**src/rtl/dirty_bank_ctrl.sv**
```systemverilog
// Dirty-state tracker for a bank of NREG registers, plus a sequencer that walks the bank
// and requests a save of every DIRTY register. A write during a save keeps the register dirty.
module dirty_bank_ctrl #(
  parameter int NREG  = 8,
  parameter int IDX_W = 3
) (
  input  logic              clk,
  input  logic              rst_n,
  input  logic              pwr_off,
  input  logic [NREG-1:0]   ld_reg,
  input  logic [NREG-1:0]   rst_reg,
  input  logic              backup_en,
  output logic              backup_req,
  output logic [IDX_W-1:0]  backup_idx,
  input  logic              backup_ack,
  output logic              backup_busy,
  output logic              backup_done,
  output logic [2*NREG-1:0] dirty_val,
  output logic              dirty_any
);

  localparam logic [1:0] ST_CLEAN    = 2'b00;
  localparam logic [1:0] ST_DIRTY    = 2'b01;
  localparam logic [1:0] ST_READ     = 2'b10;
  localparam logic [1:0] ST_DIRTY_WR = 2'b11;

  typedef enum logic [1:0] {
    S_IDLE = 2'd0,
    S_SCAN = 2'd1,
    S_REQ  = 2'd2,
    S_DONE = 2'd3
  } seq_t;

  seq_t              seq_q, seq_d;
  logic [IDX_W-1:0]  ptr_q, ptr_d;
  logic [2*NREG-1:0] state_q, state_d;
  logic [NREG-1:0]   wr;
  logic              ptr_dirty, ptr_last, grant, ack_hit;

  assign wr        = ld_reg | rst_reg;
  assign ptr_dirty = (state_q[{ptr_q, 1'b0} +: 2] == ST_DIRTY);
  assign ptr_last  = (ptr_q == IDX_W'(NREG - 1));
  assign grant     = (seq_q == S_SCAN) && ptr_dirty;
  // An ack only counts while a request is actually outstanding.
  assign ack_hit   = (seq_q == S_REQ) && backup_ack;

  always_comb begin
    seq_d = seq_q;
    ptr_d = ptr_q;
    if (pwr_off) begin
      seq_d = S_IDLE;
      ptr_d = '0;
    end else begin
      case (seq_q)
        S_IDLE: if (backup_en) begin
          seq_d = S_SCAN;
          ptr_d = '0;
        end
        S_SCAN: begin
          if (ptr_dirty) begin
            seq_d = S_REQ;
          end else if (ptr_last) begin
            seq_d = S_DONE;
          end else begin
            ptr_d = ptr_q + 1'b1;
          end
        end
        S_REQ: if (backup_ack) begin
          if (ptr_last) begin
            seq_d = S_DONE;
          end else begin
            seq_d = S_SCAN;
            ptr_d = ptr_q + 1'b1;
          end
        end
        default: seq_d = S_IDLE;
      endcase
    end
  end

  always_comb begin
    state_d = state_q;
    for (int i = 0; i < NREG; i++) begin
      case (state_q[2*i +: 2])
        ST_CLEAN: begin
          if (wr[i]) state_d[2*i +: 2] = ST_DIRTY;
        end
        ST_DIRTY: begin
          if (grant && (ptr_q == IDX_W'(i))) state_d[2*i +: 2] = ST_READ;
        end
        ST_READ: begin
          if (ack_hit && (ptr_q == IDX_W'(i))) begin
            state_d[2*i +: 2] = wr[i] ? ST_DIRTY : ST_CLEAN;
          end else if (wr[i]) begin
            state_d[2*i +: 2] = ST_DIRTY_WR;
          end
        end
        default: begin
          // Newer data arrived after the save started, so the ack cannot clean it.
          if (ack_hit && (ptr_q == IDX_W'(i))) state_d[2*i +: 2] = ST_DIRTY;
        end
      endcase
    end
    if (pwr_off) state_d = '0;
  end

  always_ff @(posedge clk or negedge rst_n) begin
    if (!rst_n) begin
      seq_q   <= S_IDLE;
      ptr_q   <= '0;
      state_q <= '0;
    end else begin
      seq_q   <= seq_d;
      ptr_q   <= ptr_d;
      state_q <= state_d;
    end
  end

  always_comb begin
    dirty_any = 1'b0;
    for (int i = 0; i < NREG; i++) begin
      dirty_any = dirty_any | (|state_q[2*i +: 2]);
    end
  end

  assign dirty_val   = state_q;
  assign backup_idx  = ptr_q;
  assign backup_req  = (seq_q == S_REQ);
  assign backup_busy = (seq_q != S_IDLE);
  assign backup_done = (seq_q == S_DONE);

endmodule

```
**config.mk**
```make
export PLATFORM = ihp-sg13g2
export DESIGN_NAME = dirty_bank_ctrl
export DESIGN_NICKNAME = d
export VERILOG_FILES = /design/src/rtl/dirty_bank_ctrl.sv
export SDC_FILE = /design/constraint.sdc
export NUM_CORES = 1
export LEC_CHECK = 0
export ABC_AREA = 1
export BUFFER_PORTS_ARGS = -buffer_cell sg13g2_buf_2
export CAP_MARGIN = 5
export CORE_ASPECT_RATIO = 1.25
export CORE_UTILIZATION = 40
export DETAILED_ROUTE_END_ITERATION = 16
export GPL_ROUTABILITY_DRIVEN = 1
export GPL_TIMING_DRIVEN = 0
export PLACE_DENSITY_LB_ADDON = 0.2
export SLEW_MARGIN = 20
export SYNTH_ARGS = -nofsm -noshare
export SYNTH_HDL_FRONTEND = slang
export SYNTH_SLANG_ARGS = --single-unit
```
**constraint.sdc**
```tcl
create_clock -name clk -period 1.4 [get_ports clk]
set_clock_uncertainty 0.1 [all_clocks]
set_input_delay 0.07 -clock clk [delete_from_list [all_inputs] [get_ports clk]]
set_output_delay 0.07 -clock clk [all_outputs]
set_load 0.005 [all_outputs]
```
**ihp-sg13g2_excerpts/config.mk**
```make
# From ihp-sg13g2/config.mk (excerpt)
# The design's config.mk overrides what is set with ?=.
export DONT_USE_CELLS += \
sg13g2_lgcp_1 \
sg13g2_sighold \
sg13g2_slgcp_1 \
sg13g2_dfrbp_2
export IO_PLACER_V ?= Metal2
export IO_PLACER_H ?= Metal3
export MIN_ROUTING_LAYER    ?= Metal2
export MAX_ROUTING_LAYER    ?= Metal5
```
**ihp-sg13g2_excerpts/tech.lef**
```lef
# From ihp-sg13g2/lef/sg13g2_tech.lef (excerpt)
LAYER Metal2
  TYPE ROUTING ;
  DIRECTION VERTICAL ;
  PITCH 0.48 ;
  WIDTH 0.20 ;
END Metal2
LAYER Metal3
  TYPE ROUTING ;
  DIRECTION HORIZONTAL ;
  PITCH 0.42 ;
  WIDTH 0.20 ;
END Metal3
LAYER Metal4
  TYPE ROUTING ;
  DIRECTION VERTICAL ;
  PITCH 0.48 ;
  WIDTH 0.20 ;
END Metal4
LAYER Metal5
  TYPE ROUTING ;
  DIRECTION HORIZONTAL ;
  PITCH 0.42 ;
  WIDTH 0.20 ;
END Metal5
# From ihp-sg13g2/lef/sg13g2_stdcell.lef (excerpt)
SITE CoreSite
  CLASS CORE ;
  SIZE 0.48 BY 3.78 ;
END CoreSite
```
**ihp-sg13g2_excerpts/setRC.tcl**
```tcl
# From ihp-sg13g2/setRC.tcl (excerpt)
# Resistance in kohm and capacitance in pF, per um of wire. Final timing uses extracted values instead.
set_layer_rc -layer Metal2 -resistance 2.53519E-03 -capacitance 1.69121E-04
set_layer_rc -layer Metal3 -resistance 1.54329E-03 -capacitance 1.82832E-04
set_layer_rc -layer Metal4 -resistance 6.31424E-04 -capacitance 1.66454E-04
set_layer_rc -layer Metal5 -resistance 6.84051E-04 -capacitance 8.57431E-05
set_wire_rc -signal -resistance 2.07259E-03 -capacitance 1.73072E-04
set_wire_rc -clock -resistance 2.48603E-03 -capacitance 1.44812E-04
```
**ihp-sg13g2_excerpts/cells.lib**
```liberty
/* Parts of the Liberty data used for synthesis and timing (excerpt, values as in the source). It
   holds, for a selection of cell families, the type with the most total area after synthesis of the
   first run. It also covers part of the worst setup path after layout of the first run. Some of
   that path's arcs have their delay table, in full. Where several tables fit an arc's edges, the
   slowest sets its delay; tables that set no delay on this path are left out. The other tables are
   samples, cut to their first index points. Everything else is left out. */
/* ihp-sg13g2/lib/sg13g2_stdcell_typ_1p20V_25C.lib */
library (sg13g2_stdcell_typ_1p20V_25C) {
  delay_model : table_lookup;
  capacitive_load_unit (1,pf);
  leakage_power_unit : "1pW";
  time_unit : "1ns";
  voltage_unit : "1V";
  nom_temperature : 25;
  nom_voltage : 1.2;
  operating_conditions (sg13g2_stdcell_typ_1p20V_25C) {
    process : 1;
    temperature : 25;
    voltage : 1.2;
  }
  power_lut_template (POWER_7x7ds1) {
    variable_1 : input_transition_time;
    variable_2 : total_output_net_capacitance;
  }
  lu_table_template (TIMING_DELAY_7x7ds1) {
    variable_1 : input_net_transition;
    variable_2 : total_output_net_capacitance;
  }
  power_lut_template (passive_POWER_7x1ds1) {
    variable_1 : input_transition_time;
  }
  cell (sg13g2_a21oi_1) {
    area : 9.072;
    pin (Y) {
      direction : "output";
      function : "!((A1*A2)+B1)";
      timing () {
        related_pin : "B1";
        timing_sense : negative_unate;
        timing_type : combinational;
        when : "(A1 * !A2)";
        cell_rise (TIMING_DELAY_7x7ds1) {
          index_1 ("0.0186, 0.0966, 0.174, 0.3294, 0.6408, 1.263, 2.5074");
          index_2 ("0.001, 0.0234, 0.039, 0.0648, 0.108, 0.18, 0.3");
          values ( \
            "0.0442518, 0.177882, 0.26846, 0.41776, 0.667508, 1.08338, 1.7764", \
            "0.0714742, 0.213119, 0.303945, 0.453705, 0.703854, 1.11994, 1.81422", \
            "0.0880628, 0.246723, 0.338496, 0.488213, 0.738568, 1.15557, 1.84807", \
            "0.110441, 0.306734, 0.407092, 0.56081, 0.811394, 1.22783, 1.92065", \
            "0.141166, 0.397947, 0.520893, 0.695059, 0.958079, 1.3774, 2.0701", \
            "0.181362, 0.523613, 0.681658, 0.900786, 1.2082, 1.66193, 2.36418", \
            "0.233712, 0.687653, 0.901985, 1.1898, 1.58521, 2.13159, 2.91669" \
          );
        }
      }
    }
    pin (A1) {
      direction : "input";
      capacitance : 0.00301392;
    }
    pin (A2) {
      direction : "input";
      capacitance : 0.00304949;
    }
    pin (B1) {
      direction : "input";
      capacitance : 0.00287829;
    }
  }
  cell (sg13g2_dfrbpq_1) {
    area : 48.9888;
    cell_leakage_power : 510.516;
    pin (Q) {
      direction : "output";
      function : "IQ";
    }
    pin (CLK) {
      direction : "input";
      capacitance : 0.00276968;
      internal_power () {
        rise_power (passive_POWER_7x1ds1) {
          index_1 ("0.0186, 0.0966");
          values ( \
            "0.0110468, 0.0106605" \
          );
        }
      }
    }
    pin (D) {
      direction : "input";
      capacitance : 0.00141962;
    }
    pin (RESET_B) {
      direction : "input";
      capacitance : 0.00508666;
    }
    ff (IQ,IQN) {
      clear : "RESET_B'";
      clocked_on : "CLK";
      next_state : "D";
    }
  }
  cell (sg13g2_nand2_1) {
    area : 7.2576;
    cell_leakage_power : 81.2456;
    pin (Y) {
      direction : "output";
      function : "!(A*B)";
      internal_power () {
        related_pin : "B";
        rise_power (POWER_7x7ds1) {
          index_1 ("0.0186, 0.0966");
          index_2 ("0.001, 0.0234");
          values ( \
            "0.00191815, 0.00206323", \
            "0.00176814, 0.00192937" \
          );
        }
      }
    }
    pin (A) {
      direction : "input";
      capacitance : 0.00288593;
    }
    pin (B) {
      direction : "input";
      capacitance : 0.00297812;
    }
  }
  cell (sg13g2_nand2_2) {
    area : 10.8864;
    pin (Y) {
      direction : "output";
      function : "!(A*B)";
      timing () {
        related_pin : "B";
        timing_sense : negative_unate;
        timing_type : combinational;
        cell_rise (TIMING_DELAY_7x7ds1) {
          index_1 ("0.0186, 0.0966, 0.174, 0.3294, 0.6408, 1.263, 2.5074");
          index_2 ("0.001, 0.0468, 0.078, 0.1296, 0.216, 0.36, 0.6");
          values ( \
            "0.0246127, 0.0903247, 0.133784, 0.205462, 0.325464, 0.525477, 0.858124", \
            "0.0487727, 0.133504, 0.17829, 0.250165, 0.370137, 0.570481, 0.902809", \
            "0.0611994, 0.168046, 0.21761, 0.292105, 0.412426, 0.612261, 0.945095", \
            "0.0776601, 0.22231, 0.28416, 0.370306, 0.49817, 0.700453, 1.03333", \
            "0.0970966, 0.301209, 0.384331, 0.496352, 0.649772, 0.871069, 1.21215", \
            "0.117837, 0.402762, 0.52099, 0.672913, 0.87744, 1.15228, 1.53852", \
            "0.135257, 0.528177, 0.697817, 0.918504, 1.20165, 1.57283, 2.06489" \
          );
        }
      }
    }
    pin (A) {
      direction : "input";
      capacitance : 0.00559162;
    }
    pin (B) {
      direction : "input";
      capacitance : 0.00571313;
    }
  }
  cell (sg13g2_nor2_1) {
    area : 7.2576;
    cell_leakage_power : 82.9235;
    pin (Y) {
      direction : "output";
      function : "!(A+B)";
    }
    pin (A) {
      direction : "input";
      capacitance : 0.00304068;
    }
    pin (B) {
      direction : "input";
      capacitance : 0.00291906;
    }
  }
  cell (sg13g2_o21ai_1) {
    area : 9.072;
    pin (Y) {
      direction : "output";
      function : "!((A1+A2)*B1)";
      timing () {
        related_pin : "A2";
        timing_sense : negative_unate;
        timing_type : combinational;
        cell_rise (TIMING_DELAY_7x7ds1) {
          index_1 ("0.0186, 0.0966, 0.174, 0.3294, 0.6408, 1.263, 2.5074");
          index_2 ("0.001, 0.0234, 0.039, 0.0648, 0.108, 0.18, 0.3");
          values ( \
            "0.0584838, 0.216364, 0.323736, 0.501108, 0.797254, 1.29094, 2.11355", \
            "0.0878974, 0.251992, 0.359716, 0.537206, 0.834034, 1.32767, 2.1505", \
            "0.108542, 0.286795, 0.394957, 0.572486, 0.869307, 1.3633, 2.186", \
            "0.138326, 0.351492, 0.466028, 0.646014, 0.942668, 1.43697, 2.25916", \
            "0.182284, 0.454787, 0.590403, 0.787454, 1.09313, 1.58775, 2.4096", \
            "0.246029, 0.602823, 0.773941, 1.01491, 1.36082, 1.8818, 2.7062", \
            "0.341258, 0.812032, 1.03885, 1.34698, 1.78162, 2.39048, 3.28783" \
          );
        }
      }
    }
    pin (A1) {
      direction : "input";
      capacitance : 0.00337155;
    }
    pin (A2) {
      direction : "input";
      capacitance : 0.0033406;
    }
    pin (B1) {
      direction : "input";
      capacitance : 0.00320963;
    }
  }
}
```
* After elaboration in Yosys (flattened, before gate mapping)
Cells that the tools add are included.
Operators by class: add/sub/neg operators 1, equal/unequal tests 55, shift operators 1, mux-type cells 70, bitwise operators 8, reductions and logical operators 56
Operators with widths (number):
- 2-to-1 mux 2 bit | 46
- != test 3 bit, second input constant | 18
- one-hot mux 2 bit (3 select lines) | 9
- nonzero test 5 bit | 8
- != test 4 bit, second input constant | 9
- AND reduction 4 bit | 9
- equality test 2 x 1 -> 1 bit, second input constant | 10
- equality test 2 bit, second input constant | 10
- logical AND 1 bit | 18
- logical NOT 2 bit | 9
- 2-to-1 mux 16 bit | 1
- OR reduction 2 bit | 8
- variable part select 16 x 5 -> 2 bit | 1
- 2-to-1 mux 3 bit | 5
- equality test 3 bit, second input constant | 4
- one-hot mux 3 bit (3 select lines) | 1
- 2-to-1 mux 1 bit | 8
- OR 8 bit | 1
- OR 1 bit | 7
- equality test 3 x 2 -> 1 bit, second input constant | 2
- nonzero test 4 bit | 1
- adder 3 x 1 -> 3 bit, second input constant | 1
- equality test 3 x 1 -> 1 bit, second input constant | 1
- logical NOT 3 bit | 1
- other kinds (3) | 3
Storage, ports and cells: bits in registers 21, logic and storage cells 201

* Longest topological paths before layout
Gate-level depths: netlist of the first run.
depth in word-level cells 8, mapped depth 13

* Least setup slack after synthesis of the first run
Ideal clock, no wire load.
path type reg2reg, from reg ptr_q[1], in the netlist backup_idx[1], to reg state_q[6], in the netlist dirty_val[6], arrival 1.056 ns, path slack 0.114 ns, cell stages (with the launch flop) 11, buffers on the path 0, period minus slack after synthesis 1.286 ns, cell sequence dfrbpq_1 > nor2_2 > nand2_1 > nand3_1 > nor2_1 > nand2_2 > nand2_2 > nand2_2 > o21ai_1 > nand3_1 > o21ai_1
On the way: longest elaborated chain between the ends 6
RTL lines:
- start, declared | RTL line 35 | logic [IDX_W-1:0] ptr_q, ptr_d;
- start signal, assigned | RTL line 114 | ptr_q <= ptr_d;
- variable part select 16 x 5 -> 2 bit | RTL line 41 | assign ptr_dirty = (state_q[{ptr_q, 1'b0} +: 2] == ST_DIRTY);
- equality test 2 x 1 -> 1 bit | RTL line 41
- logical AND 1 bit | RTL line 43 | assign grant = (seq_q == S_SCAN) && ptr_dirty;
- logical AND 1 bit | RTL line 89 | if (grant && (ptr_q == IDX_W'(i))) state_d[2*i +: 2] = ST_READ;
- != test 3 bit (no line)
- AND reduction 4 bit (no line)
- end signal, assigned | RTL line 115 | state_q <= state_d;
- end, declared | RTL line 36 | logic [2*NREG-1:0] state_q, state_d;
Several ways; a longest one is shown, not always the timed one. A chain may end at the register's enable or synchronous reset.

* Final worst setup path of the first run
from reg ptr_q[0], in the netlist backup_idx[0], to reg state_q[7], in the netlist dirty_val[7]
Same word-level chain as after synthesis.

* The excerpt's cells in the synthesized netlist of the first run
Instances and area:
- dfrbpq_1 | number 21, total area 1028.8 um^2
- nand2_1 | number 47, total area 341.1 um^2
- nor2_1 | number 35, total area 254.0 um^2
- a21oi_1 | number 21, total area 190.5 um^2
- o21ai_1 | number 14, total area 127.0 um^2
- nand2_2 | number 8, total area 87.1 um^2
- types not in the excerpt (19) | number 102, total area 928.9 um^2
- all cells | number 248, total area 2957.4 um^2

* Cell delays on the worst setup path of the routed design of the first run
Extracted parasitics: loads include the wires, and delays are computed at the effective capacitance, not at the whole load.
Launch: path type reg2reg, launch clock arrival 0.1898 ns
Arc by arc:
- dfrbpq_2 | pins CLK -> Q, edge in and out rise -> fall, input wire delay 0.0000 ns, input slew 0.0418 ns, fanout 3, output load 0.0225 pF, cell delay 0.2071 ns
- buf_16 | pins A -> X, edge in and out fall -> fall, input wire delay 0.0001 ns, input slew 0.0469 ns, fanout 2, output load 0.0234 pF, cell delay 0.0806 ns
- buf_16 | pins A -> X, edge in and out fall -> fall, input wire delay 0.0002 ns, input slew 0.0213 ns, fanout 8, output load 0.0460 pF, cell delay 0.0720 ns
- nor2_2 | pins A -> Y, edge in and out fall -> rise, input wire delay 0.0017 ns, input slew 0.0243 ns, fanout 5, output load 0.0302 pF, cell delay 0.1282 ns
- a21oi_2 | pins A2 -> Y, edge in and out rise -> fall, input wire delay 0.0003 ns, input slew 0.1374 ns, fanout 1, output load 0.0079 pF, cell delay 0.0954 ns
- nand2_2 | pins B -> Y, edge in and out fall -> rise, input wire delay 0.0001 ns, input slew 0.0578 ns, fanout 1, output load 0.0064 pF, cell delay 0.0456 ns
- nand2_2 | pins A -> Y, edge in and out rise -> fall, input wire delay 0.0000 ns, input slew 0.0333 ns, fanout 2, output load 0.0112 pF, cell delay 0.0550 ns
- nand2_2 | pins A -> Y, edge in and out fall -> rise, input wire delay 0.0002 ns, input slew 0.0466 ns, fanout 5, output load 0.0251 pF, cell delay 0.0664 ns
- nand2_2 | pins A -> Y, edge in and out rise -> fall, input wire delay 0.0002 ns, input slew 0.0656 ns, fanout 2, output load 0.0173 pF, cell delay 0.0805 ns
- o21ai_1 | pins A2 -> Y, edge in and out fall -> rise, input wire delay 0.0001 ns, input slew 0.0776 ns, fanout 2, output load 0.0083 pF, cell delay 0.1334 ns
- buf_2 | pins A -> X, edge in and out rise -> rise, input wire delay 0.0001 ns, input slew 0.1188 ns, fanout 3, output load 0.0155 pF, cell delay 0.1231 ns
- nor2_2 | pins B -> Y, edge in and out rise -> fall, input wire delay 0.0002 ns, input slew 0.0451 ns, fanout 1, output load 0.0033 pF, cell delay 0.0298 ns
- a21oi_1 | pins B1 -> Y, edge in and out fall -> rise, input wire delay 0.0000 ns, input slew 0.0379 ns, fanout 1, output load 0.0022 pF, cell delay 0.0580 ns
At the end point: arrival 1.3681 ns, data required time 1.3705 ns, path slack 0.0024 ns

==> metrics.csv, run 1 <==
metric,value,unit
status,completed,
clk_pin_slew,0.05,ns
synth-seq-cells,21,
instances_no_fill,326,
period_share,99.83,%
clockBufferDepth,2,
crit_top_cell,nand2_2,
max_slew_margin,90.14,%
area_growth,28.59,%
grt.overflow.total,0,
drt_iter0_markers,125,
antenna_cells,0,
ys_seq_area_share,34.79,%
die_y,131.1,um
worstPathCellList,buf_16 -> buf_16 -> nor2_2 -> a21oi_2 -> nand2_2 -> nand2_2 -> nand2_2 -> nand2_2 -> o21ai_1 -> buf_2 -> nor2_2 -> a21oi_1,
worst-path-buf-inv,3,
post-place-ws,-0.2466,ns
path_max_fanout,8,
reg2reg_depth,12,
syn_nets,269,
n_tap_cell,0,
p_leak,228.6,nW
route.vias.total,1838,
yosysTopAreaCell,dfrbpq_1,
arrival,1.37,ns
synth_most_common_cell,nand2_1,
routed_wirelength,7018,um
max_freq,0.7155,GHz
critPathKind,reg -> reg,
cts-buffers-inserted,5,
grt_max_degree,9,
finalPower,2.696,mW
worst_pin_slew,0.2471,ns
power.density,709.0,nW/um^2
rsz0062_at_grt,true,
gp_congestion,0.4866,
rows,25,
nets,346,
htree_num_levels,2,
die_w,111.9,um
synth_common_cells,"nand2_1, nor2_1, inv_1",
synth_area,2957,sq um
clk_latency,0.19,ns
initial_utilization,41.01,%
synth_warnings,1,
antenna_found_initial,0,
cp.depth,12,
cp-end-kind,flop,
drcViolationCount,0,
cts_tree,done,
synth.area.top_cells,"dfrbpq_1, nand2_1, nor2_1",
worst_slack,0.002370,ns
first_global_vias,1735,
dr.pass1.iters,4,
die-area,14680,sq um
avgSynthCellArea,11.93,sq um
critPathTopFamily,simple AND/OR/NAND/NOR gates,
synthFlopType,dfrbpq_1,
grtUsageTotal,6.569,%
grt_pass1_wl,10710,um
clockRootBuffer,buf_4,
synth_cells,248,
setup_viol,0,
cp-start-kind,flop,
max_cap_violations,0,
cts.sinks,21,
min_path_type,in -> reg,
fin_crit,1.398,ns
synth_top_cell_area_share,34.79,%
fanout_violations,0,
wire_per_inst,21.53,um
dp_hpwl,5433,um
io_pins,44,
hold_depth,5,
dpl.cell_count,298,
hold_viol,0,
synth_cell_types,25,
io_buffer_count,43,
ant_nets,0,
drv_slew,0,
cpPeakStageDelay,0.21,ns
drive_gt1_share,30.67,%
vias_per_cell,5.638,
core,7212,sq um
ir_drop,0.007893,V
critPathSlowestCell,dfrbpq_2,
cp.required,1.37,ns
[sequential cells by signal, indices dropped and copies added, names as in the netlist]
| register | count |
|---|---|
| dirty_val | 16 |
| backup_idx | 3 |
| seq_q | 2 |
[what timing repair did]
item | 4_1_cts | 5_1_grt
pin swaps | 6 | 6
endpoints found under the setup margin | 21 | 19
resized for setup | 8 | 25
hold endpoints to repair | 1 | 0
setup buffers | 8 | 11
hold buffers | 1 | 0
[kinds of logic (layout without fill, tap and decap cells)]
logic type	after synthesis	count (layout)	share of synthesized area, %
and+or+nand+nor	148	148	41.84
AOI/OAI and AO/OA	41	41	13.37
buffers and inverters	37	115	9.509
DFF	21	21	34.79
xor gates and xnor gates	1	1	0.4908
[area by class of cell]
class | count | area (sq um)
plain buffers | 4 | 81.65
inverters | 33 | 205.0
repair buffers | 70 | 653.2
flip-flops and latches | 21 | 1032
fillers | 449 | 3409
clock inverters | 3 | 16.33
multi-input cells | 190 | 1742
clock buffers | 5 | 72.58
[worst reg2reg max path, stage by stage (launching register included)]
cell	delay, ns
dfrbpq_2	0.21
buf_16	0.08
buf_16	0.07
nor2_2	0.13
a21oi_2	0.10
nand2_2	0.05
nand2_2	0.05
nand2_2	0.07
nand2_2	0.08
o21ai_1	0.13
buf_2	0.12
nor2_2	0.03
a21oi_1	0.06
[path summary, 6_finish.rpt]
path / from / to / slack [ns]
max: backup_idx[0] / dirty_val[7] / 0.002
min: rst_reg[4] / dirty_val[8] / 0.03
max reg2reg: backup_idx[0] / dirty_val[7] / 0.002
min reg2reg: dirty_val[10] / dirty_val[10] / 0.25
max in group asynchronous: rst_n / dirty_val[14] / 0.69
min in group asynchronous: rst_n / dirty_val[5] / 0.20
[placed cells by master (no fill, tap or decap), drive strengths merged]
| cell | Yosys | routed |
|---|---|---|
| buf | 4 | 78 |
| nand2 | 55 | 55 |
| nor2 | 40 | 40 |
| inv | 33 | 36 |
| nand3 | 25 | 25 |
| a21oi | 21 | 21 |
| dfrbpq | 21 | 21 |
| o21ai | 14 | 14 |
| nor3 | 10 | 10 |
| nor4 | 5 | 5 |
| nand2b | 5 | 5 |
| nand4 | 4 | 4 |
| a21o | 3 | 3 |
| or2 | 2 | 2 |
| a221oi | 2 | 2 |
| nor2b | 1 | 1 |
| nand3b | 1 | 1 |
| xor2 | 1 | 1 |
| a22oi | 1 | 1 |
| dlygate4sd3 | 0 | 1 |
[power by group]
group          total [mW]  switching [mW]  internal [mW]
clock               0.278           0.139          0.138
sequential           1.21           0.156           1.06
combinational        1.21           0.659          0.548
[per-layer routing]
metal	GRT usage [%]	up-vias	routed length [um]
Metal3	9.562	45	2771
Metal2	17.63	801	3944
Metal4	0	0	301
Metal5	0	-	0
Metal1	-	992	-
[metrics by stage]
stage	hold WS [ns]	utilization (%)	setup TNS (ns)	area, sq um
final	0.03057	52.73	0	3803
after global routing	0.03390	52.73	-0.4083	3803
after CTS	0.02270	49.84	0	3594
after detailed placement	0.2050	47.12	-3.067	3398
after global placement	0.1993	46.42	-0.3049	3348
after floorplan	0.06701	-	0	2957
Note: power is estimated with default switching activity, not from simulation.
==> run 2: changes to the inputs <==
==> constraint.sdc (replaced) <==
create_clock -name clk -period 1.4 [get_ports clk]
set_clock_uncertainty 0.1 [all_clocks]
set_input_delay 0.28 -clock clk [delete_from_list [all_inputs] [get_ports clk]]
set_output_delay 0.28 -clock clk [all_outputs]
set_load 0.005 [all_outputs]
==> run 2 against run 1 <==
Against the previous run: final area is 0.43% lower; routed wire length decreased by 0.23%; global-route usage is essentially flat; largest cell class unchanged; largest power group unchanged; highest routed layer unchanged.
==> metrics.csv, run 2 (synthesis gave the netlist of run 1 again) <==
metric,value,unit,change
post-place-ws,-0.2466,ns,unchanged
max_slew_margin,90.15,%,about the same
grt.overflow.total,0,,unchanged
power.density,711.3,nW/um^2,+0.33%
n_tap_cell,0,,unchanged
gp_congestion,0.4866,,unchanged
io_buffer_count,43,,unchanged
clk_latency,0.19,ns,about the same
dr.pass1.iters,4,,unchanged
max_cap_violations,0,,unchanged
antenna_cells,0,,unchanged
die_y,131.1,um,unchanged
instances_no_fill,325,,-0.31%
multi_input_area,1742,sq um,unchanged
drv_slew,0,,unchanged
critPathKind,reg -> reg,,
p_leak,229.4,nW,+0.34%
htree_num_levels,2,,unchanged
placed_area,3398,sq um,unchanged
critPathTopFamily,simple AND/OR/NAND/NOR gates,,
dpl.cell_count,298,,unchanged
min_path_type,in -> reg,,
die_w,111.9,um,unchanged
holdWs,0.2209,ns,+0.1904 ns
ir_drop,0.009347,V,+18%
cts.sinks,21,,unchanged
core,7212,sq um,unchanged
tns,0,ns,unchanged
worst_pin_slew,0.2470,ns,-0.0001280 ns
cpPeakStageDelay,0.21,ns,about the same
drive_gt1_share,30.77,%,+0.094 points
finalPower,2.694,mW,about the same
dp_hpwl,5433,um,unchanged
first_global_vias,1729,,-0.35%
hold_viol,0,,unchanged
drt_iter0_markers,120,,-4.0%
wire_per_inst,21.54,um,about the same
grt_max_degree,9,,unchanged
arrival,1.37,ns,about the same
max_freq,0.7155,GHz,about the same
cp-start-kind,flop,,
area_growth,28.04,%,
drcViolationCount,0,,unchanged
path_max_fanout,8,,unchanged
setup_viol,0,,unchanged
worst-path-buf-inv,3,,unchanged
worst_slack,0.002349,ns,-0.00002142 ns
final_common_cell,buf_2,,
final_util,52.50,%,-0.23 points
vias_per_cell,5.662,,+0.42%
route.vias.total,1840,,+0.11%
fill_cells,450,,+0.22%
cp.required,1.37,ns,about the same
fanout_violations,0,,unchanged
cts_tree,done,,
grt_pass1_wl,10660,um,-0.47%
nets,345,,-0.29%
routed_wirelength,7002,um,-0.23%
io_pins,44,,unchanged
rows,25,,unchanged
initial_utilization,41.01,%,unchanged
ant_nets,0,,unchanged
cts-buffers-inserted,5,,unchanged
clockBufferDepth,2,,unchanged
antenna_found_initial,0,,unchanged
clk_pin_slew,0.04,ns,about the same
largest_reg_flops,16,,unchanged
critPathSlowestCell,dfrbpq_2,,
cp-end-kind,flop,,
final_area,3787,sq um,-0.43%
status,completed,,
crit_top_cell,nand2_2,,
final_cell_mix,"buf_2, nand2_1, inv_1",,
die-area,14680,sq um,unchanged
clockRootBuffer,buf_4,,
fin_crit,1.398,ns,+0.00002142 ns
grtUsageTotal,6.548,%,-0.021 points
seq_area,1032,sq um,unchanged
period_share,99.83,%,about the same
worstPathCellList,buf_16 -> buf_16 -> nor2_2 -> a21oi_2 -> nand2_2 -> nand2_2 -> nand2_2 -> nand2_2 -> o21ai_1 -> buf_2 -> nor2_2 -> a21oi_1,,
rsz0062_at_grt,true,,
[run 2: metal layers]
layer | up-vias | wire, um | track usage [%] | part of all wire, %
Metal1 | 990 | - | - | -
Metal2 | 807 | 3954 | 17.53 | 56
Metal3 | 43 | 2776 | 9.562 | 40
Metal4 | 0 | 272 | 0 | 3.9
Metal5 | - | 0 | 0 | 0
[run 2: power by group]
group,switching [mW],internal [mW],total (mW)
clock network,0.138,0.138,0.276
registers,0.157,1.06,1.21
logic,0.659,0.546,1.20
[run 2: tightest hold or removal path, delay by kind of cell]
kind	cells	cell delay (ns)
AND/OR/NAND/NOR	2	0.13
buffers and inverters	1	0.06
[run 2: timing repair]
action,4_1_cts,5_1_grt
resized for setup,8,25
setup buffers,8,11
pin swaps,6,6
endpoints found under the hold margin,0,0
hold buffers,0,0
setup endpoints to repair,21,20
[run 2: worst paths after layout]
kind	slack, ns	startpoint	cells past startpoint	endpoint
max	0.002	backup_idx[0]	12	dirty_val[7]
min	0.22	backup_ack	3	seq_q[1]
max reg2reg	0.002	backup_idx[0]	12	dirty_val[7]
min reg2reg	0.26	dirty_val[14]	2	dirty_val[14]
max in group asynchronous	0.47	rst_n	3	dirty_val[14]
min in group asynchronous	0.42	rst_n	2	dirty_val[5]
[run 2: layout make-up]
| cell class | instances | share of cell area [%] |
|---|---|---|
| Buffer | 4 | 2.156 |
| Inverter | 33 | 5.414 |
| Sequential cell | 21 | 27.26 |
| Timing Repair Buffer | 69 | 16.82 |
| Clock buffer | 5 | 1.917 |
| Clock inverter | 3 | 0.4312 |
| Multi-Input combinational cell | 190 | 46.00 |
==> run 3: changes to the inputs <==
- CORE_UTILIZATION: 40 -> 55
- GPL_ROUTABILITY_DRIVEN: 1 -> unset
==> run 3 against run 2 <==
Against the previous run: the run now ends with negative setup slack unresolved; via count grew 0.33%; die area shrank 20%; first-iteration DRC count grew 43%; register-to-register slack lost 0.06 ns; global-route usage grew 1.6 points; combinational power is essentially flat; hold slack lost 0.014 ns; utilization grew 20 points; non-clock buffer count shrank 4; clock-buffer cell count is the same; total power grew 1.1%; critical path depth shrank 1; largest power group is now combinational logic; highest routed layer unchanged.
==> metrics.csv, run 3 (synthesis gave the netlist of run 1 again) <==
metric,value,unit,change
dr.pass1.iters,4,,unchanged
fanout_violations,0,,unchanged
route.vias.total,1846,,+0.33%
nets,341,,-1.2%
worst_slack,-0.06132,ns,-0.06367 ns
arrival,1.41,ns,+0.04 ns
cts-hold-fix-buffers,0,,unchanged
max_slew_margin,90.34,%,+0.19 points
hold_depth,3,,unchanged
p_comb_share,45.1,%,+0.4 points
grt_max_degree,9,,unchanged
drt_iter0_markers,172,,+43%
status,"finished, violations left",,
intPower,1.730,mW,-0.59%
violations,negative setup slack,,
grtUsageTotal,8.123,%,+1.6 points
holdWs,0.2065,ns,-0.01439 ns
netSwitchingFraction,36.50,%,+1.1 points
worst-path-buf-inv,2,,-1
cp-start-kind,flop,,
final_cell_mix,"buf_2, inv_1, nand2_1",,
rrSetupSlack,-0.06,ns,-0.06 ns
die_w,100.6,um,-10%
gp_congestion,0.5188,,+6.6%
antenna_found_initial,0,,unchanged
critPathKind,reg -> reg,,
io_pins,44,,unchanged
drv_slew,0,,unchanged
clk_pin_slew,0.04,ns,about the same
ant_nets,0,,unchanged
ir_drop,0.01138,V,+22%
drive_gt1_share,33.64,%,+2.9 points
p_clk_share,10.1,%,-0.2 points
cpPeakStageDelay,0.21,ns,about the same
critPathSlowestCell,dfrbpq_2,,
final_common_cell,buf_2,,
initial_utilization,57.07,%,+16 points
vias_per_cell,5.751,,+1.6%
antenna_cells,0,,unchanged
cp.required,1.35,ns,-0.02 ns
wire_per_inst,21.79,um,+1.1%
cts-buffers-inserted,5,,unchanged
worst_pin_slew,0.2421,ns,-0.004859 ns
dp_hpwl,5224,um,-3.9%
critPathTopFamily,simple AND/OR/NAND/NOR gates,,
path_max_fanout,8,,unchanged
switching_power,0.9942,mW,+4.3%
crit_top_cell,nand2_2,,
clockBufferDepth,2,,unchanged
die_y,117.0,um,-11%
rows,21,,-16%
die-area,11770,sq um,-20%
crit_start,backup_idx[0],,
htree_num_levels,2,,unchanged
r2r_start,backup_idx[0],,
grt.overflow.total,0,,unchanged
area_growth,27.61,%,
n_tap_cell,0,,unchanged
drcViolationCount,0,,unchanged
first_global_vias,1712,,-0.98%
hold_viol,0,,unchanged
io_buffer_count,43,,unchanged
min_path_type,in -> reg,,
cts.sinks,21,,unchanged
max_cap_violations,0,,unchanged
worstPathCellList,buf_16 -> buf_16 -> nor2_2 -> a21oi_2 -> nand2_2 -> nand2_2 -> nand2_2 -> nand2_2 -> o21ai_1 -> nand3_1 -> o21ai_1,,
clockRootBuffer,buf_4,,
p_leak,108.4,nW,-53%
routed_wirelength,6993,um,-0.13%
core,5182,sq um,-28%
rsz0062_at_grt,true,,
max_freq,0.6843,GHz,-4.4%
cp.depth,11,,-1
largest_reg_flops,16,,unchanged
seq_power_share,44.9,%,about the same
clk_latency,0.19,ns,about the same
cp-end-kind,flop,,
tns,-0.5988,ns,-0.5988 ns
grt_pass1_wl,10530,um,-1.3%
setup_viol,16,,+16
crit_end,dirty_val[6],,
reg2reg_depth,11,,-1
r2r_end,dirty_val[6],,
power.density,721.8,nW/um^2,+1.5%
fin_crit,1.461,ns,+0.06367 ns
period_share,104.4,%,+4.5 points
cts_tree,done,,
==> run 3: cell types whose count changed in the layout (fill, tap and decap cells not counted) <==
cell,before,now
buf_8,1,0
nor2_1,23,26
a21oi_2,2,3
a21oi_1,19,18
nand2_1,38,28
buf_2,45,46
nor2_2,17,14
buf_1,23,19
nand2_2,17,27
==> run 3: worst min-delay path by stage <==
stage	slack, ns	start	to
final	0.21	backup_ack	seq_q[1]
after global routing	0.20	backup_ack	seq_q[1]
after CTS	0.20	backup_ack	seq_q[1]
after detailed placement	0.23	dirty_val[10]	dirty_val[10]
after global placement	0.23	dirty_val[10]	dirty_val[10]
after floorplan	0.21	dirty_val[9]	dirty_val[9]
==> run 3: layout make-up <==
type	count	area, sq um
fill	266	1408
sequential	21	1032
timing repair buffer	65	593.3
clock inverter	3	16.33
clock buffer	5	72.58
multi-input combinational	190	1773
inverter	33	205.0
buffer	4	81.65
==> run 3: stage by stage <==
step	utilization (%)	setup slack, ns	total power [mW]	instances	instance area, sq um
floorplan	-	0.1144	1.842	248	2957
global placement	64.60	-0.05053	2.158	291	3348
detailed placement	65.58	-0.2398	2.188	298	3398
CTS	69.12	0.0008754	2.535	314	3582
global route	72.83	-0.1591	2.892	321	3774
finish	72.83	-0.06132	2.724	321	3774
==> run 3: layer usage <==
metal	GRT usage [%]	routed length [um]
Metal5	0	0
Metal4	0.2383	571
Metal3	11.76	2688
Metal2	21.37	3732
==> run 3: power groups by stage <==
stage	Sequential [mW]	Combinational [mW]	Clock, mW
2_1_floorplan	1.19	0.651	0
4_1_cts	1.22	1.04	0.283
6_report	1.22	1.23	0.275
5_1_grt	1.25	1.34	0.309
3_3_place_gp	1.22	0.936	0
3_5_place_dp	1.22	0.965	0
==> run 3: tightest hold or removal path, stage by stage <==
cell,delay [ns]
buf_2,0.06
nand3b_1,0.08
nand2_1,0.05
==> run 3: what timing repair did <==
| item | CTS | global route |
|---|---|---|
| endpoints found under the setup margin | 21 | 20 |
| pin swaps | 5 | 14 |
| cloned | 0 | 0 |
| setup buffers | 8 | 7 |
| gates resized for setup | 9 | 32 |
